### config.mk
export PLATFORM = ihp-sg13g2
export DESIGN_NAME = irq_request_dispatcher
export DESIGN_NICKNAME = d
export VERILOG_FILES = /design/src/rtl/irq_pkg.sv /design/src/rtl/irq_prio_sel.sv /design/src/rtl/irq_request_dispatcher.sv
export SDC_FILE = /design/constraint.sdc
export NUM_CORES = 1
export LEC_CHECK = 0
export ABC_AREA = 1
export BUFFER_PORTS_ARGS = -buffer_cell sg13g2_buf_4
export CORE_MARGIN = 20
export CORE_UTILIZATION = 30
export CTS_CLUSTER_SIZE = 5
export DETAILED_ROUTE_END_ITERATION = 12
export GPL_ROUTABILITY_DRIVEN = 0
export PLACE_DENSITY = 0.57
export SYNTH_ARGS = -nofsm -noshare
export SYNTH_HDL_FRONTEND = slang
export SYNTH_SLANG_ARGS = --single-unit
export TNS_END_PERCENT = 1
### constraint.sdc
create_clock -name clk -period 1 [get_ports clk]
set_input_delay 0.05 -clock clk [delete_from_list [all_inputs] [get_ports clk]]
set_output_delay 0.05 -clock clk [all_outputs]
set_load 0.01 [all_outputs]
### src/rtl/irq_pkg.sv
// Shared definitions for the interrupt request dispatcher.
package irq_pkg;

    localparam int IRQ_N    = 4;
    localparam int IRQ_ID_W = 2;

    typedef enum logic {
        IDLE  = 1'b0,
        OFFER = 1'b1
    } irq_state_t;

    localparam irq_state_t            STATE_RST = IDLE;
    localparam logic [IRQ_ID_W-1:0]   ID_RST    = '0;

    // One-hot vector selecting the line that an ID refers to.
    function automatic logic [IRQ_N-1:0] id_onehot(input logic [IRQ_ID_W-1:0] id);
        logic [IRQ_N-1:0] vec;
        vec     = '0;
        vec[id] = 1'b1;
        return vec;
    endfunction

endpackage

### src/rtl/irq_prio_sel.sv
// Combinational 4-input priority select: bit 3 wins, any flags a non-empty input.
module irq_prio_sel
    import irq_pkg::*;
(
    input  logic [IRQ_N-1:0]    eligible,
    output logic [IRQ_ID_W-1:0] id,
    output logic                any
);

    // Highest set bit of the eligible vector gives the ID.
    always_comb begin
        id  = '0;
        any = |eligible;
        casez (eligible)
            4'b1???: id = 2'd3;
            4'b01??: id = 2'd2;
            4'b001?: id = 2'd1;
            default: id = 2'd0;
        endcase
    end

endmodule

### src/rtl/irq_request_dispatcher.sv
// Interrupt request front end: synchronisers, pending/lost capture and a
// valid/ready offer FSM. Define IRQ_EDGE_DETECT_EN for rising-edge capture
// with lost tracking; leave it undefined for level capture.
module irq_request_dispatcher
    import irq_pkg::*;
#(
    parameter int SYNC_STAGES = 2
) (
    input  logic                clk,
    input  logic                rst,
    input  logic [IRQ_N-1:0]    irq_in,
    input  logic [IRQ_N-1:0]    mask_in,
    input  logic                irq_ready,
    input  logic                lost_clr,
    output logic                irq_valid,
    output logic [IRQ_ID_W-1:0] irq_id,
    output logic [IRQ_N-1:0]    pending,
    output logic [IRQ_N-1:0]    lost
);

    logic [IRQ_N-1:0]    sync_q [SYNC_STAGES];
    logic [IRQ_N-1:0]    s;
    logic [IRQ_N-1:0]    s_d;
    logic [IRQ_N-1:0]    set;
    logic [IRQ_N-1:0]    clr;
    logic [IRQ_N-1:0]    pending_q;
    logic [IRQ_N-1:0]    eligible;
    logic [IRQ_ID_W-1:0] sel_id;
    logic                sel_any;
    logic                handshake;
    irq_state_t          state_q;
    irq_state_t          state_d;
    logic [IRQ_ID_W-1:0] id_q;
    logic [IRQ_ID_W-1:0] id_d;

    // Synchroniser chain per line plus one extra flop for edge detection.
    always_ff @(posedge clk) begin
        if (rst) begin
            for (int i = 0; i < SYNC_STAGES; i++) begin
                sync_q[i] <= '0;
            end
            s_d <= '0;
        end else begin
            sync_q[0] <= irq_in;
            for (int i = 1; i < SYNC_STAGES; i++) begin
                sync_q[i] <= sync_q[i-1];
            end
            s_d <= s;
        end
    end

    assign s         = sync_q[SYNC_STAGES-1];
    assign irq_valid = (state_q == OFFER);
    assign irq_id    = id_q;
    assign pending   = pending_q;
    assign handshake = irq_valid & irq_ready;
    assign clr       = handshake ? id_onehot(id_q) : '0;
    assign eligible  = pending_q & mask_in;

`ifdef IRQ_EDGE_DETECT_EN
    logic [IRQ_N-1:0] lost_q;

    assign set  = s & ~s_d;
    assign lost = lost_q;

    // Sticky overrun flags; a fresh overrun beats a simultaneous clear.
    always_ff @(posedge clk) begin
        if (rst) begin
            lost_q <= '0;
        end else begin
            lost_q <= (lost_clr ? '0 : lost_q) | (set & pending_q & ~clr);
        end
    end
`else
    logic unused_level;

    assign set          = s;
    assign lost         = '0;
    assign unused_level = ^{lost_clr, s_d};
`endif

    // Pending capture: the accepted line is cleared, a new request re-sets it.
    always_ff @(posedge clk) begin
        if (rst) begin
            pending_q <= '0;
        end else begin
            pending_q <= (pending_q & ~clr) | set;
        end
    end

    irq_prio_sel u_prio_sel (
        .eligible (eligible),
        .id       (sel_id),
        .any      (sel_any)
    );

    // Offer FSM state and latched ID registers.
    always_ff @(posedge clk) begin
        if (rst) begin
            state_q <= STATE_RST;
            id_q    <= ID_RST;
        end else begin
            state_q <= state_d;
            id_q    <= id_d;
        end
    end

    // Next-state logic: latch an ID from IDLE, hold it until accepted in OFFER.
    always_comb begin
        state_d = state_q;
        id_d    = id_q;
        case (state_q)
            IDLE: begin
                if (sel_any) begin
                    state_d = OFFER;
                    id_d    = sel_id;
                end
            end
            OFFER: begin
                if (irq_ready) begin
                    state_d = IDLE;
                end
            end
            default: begin
                state_d = IDLE;
            end
        endcase
    end

endmodule

==> impl_metrics.env <==
export IMPL_outcome="complete, no violations"
export IMPL_first_global_vias=505
export IMPL_ys_seq_area_frac=0.615
export IMPL_worstSkewPairLatency_ps=180
export IMPL_crit_fanout=4
export IMPL_synth_area_um2=1200
export IMPL_yosys_warnings=1
export IMPL_cts_resized_gates=0
export IMPL_worst_pin_slew_ps=149
export IMPL_drv_fanout=0
export IMPL_die_w_um=103
export IMPL_grt_pass1_wl_um=3250
export IMPL_nets=117
export IMPL_ff2ff_path_depth=7
export IMPL_hold_path_depth=2
export IMPL_tap_cells=0
export IMPL_io_buffers=17
export IMPL_clock_path_buffers=2
export IMPL_ant_nets=0
export IMPL_num_vias=470
export IMPL_io_pins=23
export IMPL_drt_first_iter_violations=18
export IMPL_rsz0062_at_grt="no"
export IMPL_antenna_cells=0
export IMPL_timing_final_ws_setup_ps=269
export IMPL_fillers=226
export IMPL_relSlewSlack=0.940
export IMPL_drv_slew=0
export IMPL_rows=15
export IMPL_grt_usage=0.0301
export IMPL_rrSetupSlack_ps=270
export IMPL_dr_pass1_iters=3
export IMPL_min_period_over_period=0.731
export IMPL_post_cts_setup_buffers=0
export IMPL_die_h_um=103
export IMPL_finalSetupViolCount=0
export IMPL_fin_setup_tns_ps=0
export IMPL_routed_via_density=4.52
export IMPL_root_buffer="buf_2"
export IMPL_synthCells=67
export IMPL_ir_drop_uv=14100
export IMPL_period_minus_slack_ps=731
export IMPL_start_kind="flop"
export IMPL_htreeDepth=2
export IMPL_mostFrequentLayoutCells="buf_4, dfrbpq_1, tiehi"
export IMPL_clkTransAtPathRegs_ps=50
export IMPL_cts_tree="done"
export IMPL_min_path_type="in -> reg"
export IMPL_grt_overflow=0
export IMPL_preCtsSetupSlack_ps=285
export IMPL_drive_above_1_share=0.327
export IMPL_whs_ps=13.6
export IMPL_fmax_ghz=1.37
export IMPL_grt_max_degree=9
export IMPL_final_common_cell="buf_4"
export IMPL_antenna_found_initial=0
export IMPL_cts_sinks=15
export IMPL_power_density_nw_per_um2=755
export IMPL_dieArea_um2=10600
export IMPL_yosysUniqueCellTypes=17
export IMPL_cts_made_buffers=5
export IMPL_place_hpwl_um=1640
export IMPL_finClkSkew_ps=5.42
export IMPL_p_leak_nw=130
export IMPL_cp_arrival_ps=800
export IMPL_drt_total_wl_um=1970
export IMPL_critPathCaptureType="flop"
export IMPL_criticalPathCategory="reg -> reg"
export IMPL_start_util=0.335
export IMPL_hold_violations=0
export IMPL_syn_avg_cell_area_um2=17.8
export IMPL_avgRoutedWirePerCell_um=18.9
export IMPL_area_growth_syn_to_layout_pct=34.1
export IMPL_fp_coreArea_um2=3570
export IMPL_cp_required_ps=1070
export IMPL_p_total_mw=1.21
export IMPL_drc=0
export IMPL_cap_violations=0
export IMPL_synth_seq_cells=15
-- report_power, final --
group | switching, mW | internal, mW | total, mW
sequential | 0.0150 | 0.848 | 0.863
clock | 0.127 | 0.102 | 0.229
combinational | 0.0527 | 0.0672 | 0.120
-- path summary, 6_finish.rpt --
| path | from | endpoint |
|---|---|---|
| worst max-delay path | pending[3]$_SDFF_PP0_ | irq_id[1]$_SDFFE_PP0P_ |
| worst min-delay path | rst | pending[0]$_SDFF_PP0_ |
| worst max register to register | pending[3]$_SDFF_PP0_ | irq_id[1]$_SDFFE_PP0P_ |
| worst min register to register | sync_q[0][1]$_SDFF_PP0_ | sync_q[0][5]$_SDFF_PP0_ |
-- final cells by class --
type / count / area (µm²) / share of cell area
clock inverters: 1 / 5.44 / 0.00339
flip-flops and latches: 15 / 735 / 0.458
repair buffers: 19 / 270 / 0.169
multi-input cells: 37 / 367 / 0.229
clock buffers: 5 / 45.4 / 0.0283
inverters: 8 / 43.5 / 0.0271
tie cells: 19 / 138 / 0.0860
-- registers in the layout, indices dropped and copies added (netlist names) --
register	count
irq_id	2
irq_valid	1
pending	4
sync_q	8
-- metal layers --
layer / track usage / vias to the layer above / routed length, µm
Metal3: 0.0508 / 0 / 987
Metal2: 0.0723 / 200 / 978
Metal5: 0 / - / 0
Metal1: - / 270 / -
Metal4: 0 / 0 / 0
-- cell usage after synthesis (all sizes together) --
master / count / area share
a21o: 1 / 0.011
a21oi: 5 / 0.038
a22oi: 1 / 0.0091
buf: 5 / 0.030
dfrbpq: 15 / 0.61
inv: 8 / 0.036
nand2: 9 / 0.073
nand3: 1 / 0.0076
nand3b: 1 / 0.011
nor2: 3 / 0.024
nor2b: 12 / 0.10
o21ai: 4 / 0.030
tiehi: 1 / 0.0061
tielo: 1 / 0.0061
-- stage by stage --
step	util	cells	cell area (µm²)
floorplan	-	84	1320
global placement	0.431	97	1540
detailed placement	0.431	97	1540
CTS	0.445	103	1590
global route	0.450	104	1600
finish	0.450	104	1600
-- worst max-delay path: stages, from the launching register on --
cell and delay [ps]:
dfrbpq_1 240, nand2_2 60, nand2_2 40, nor2_2 50
nor2b_2 90, nor2b_2 50, nor2b_2 50, nor2b_2 30
-- cells by family after synthesis --
logic type	synth area share
simple gates	0.219
other cells	0.0121
compound gates	0.0880
flops	0.615
buf+inv	0.0668
-- what timing repair did --
item	4_1_cts	5_1_grt
setup endpoints to repair	0	0
endpoints found under the hold margin	0	1
hold buffers	0	1
Power figures use the tool's default switching activity.
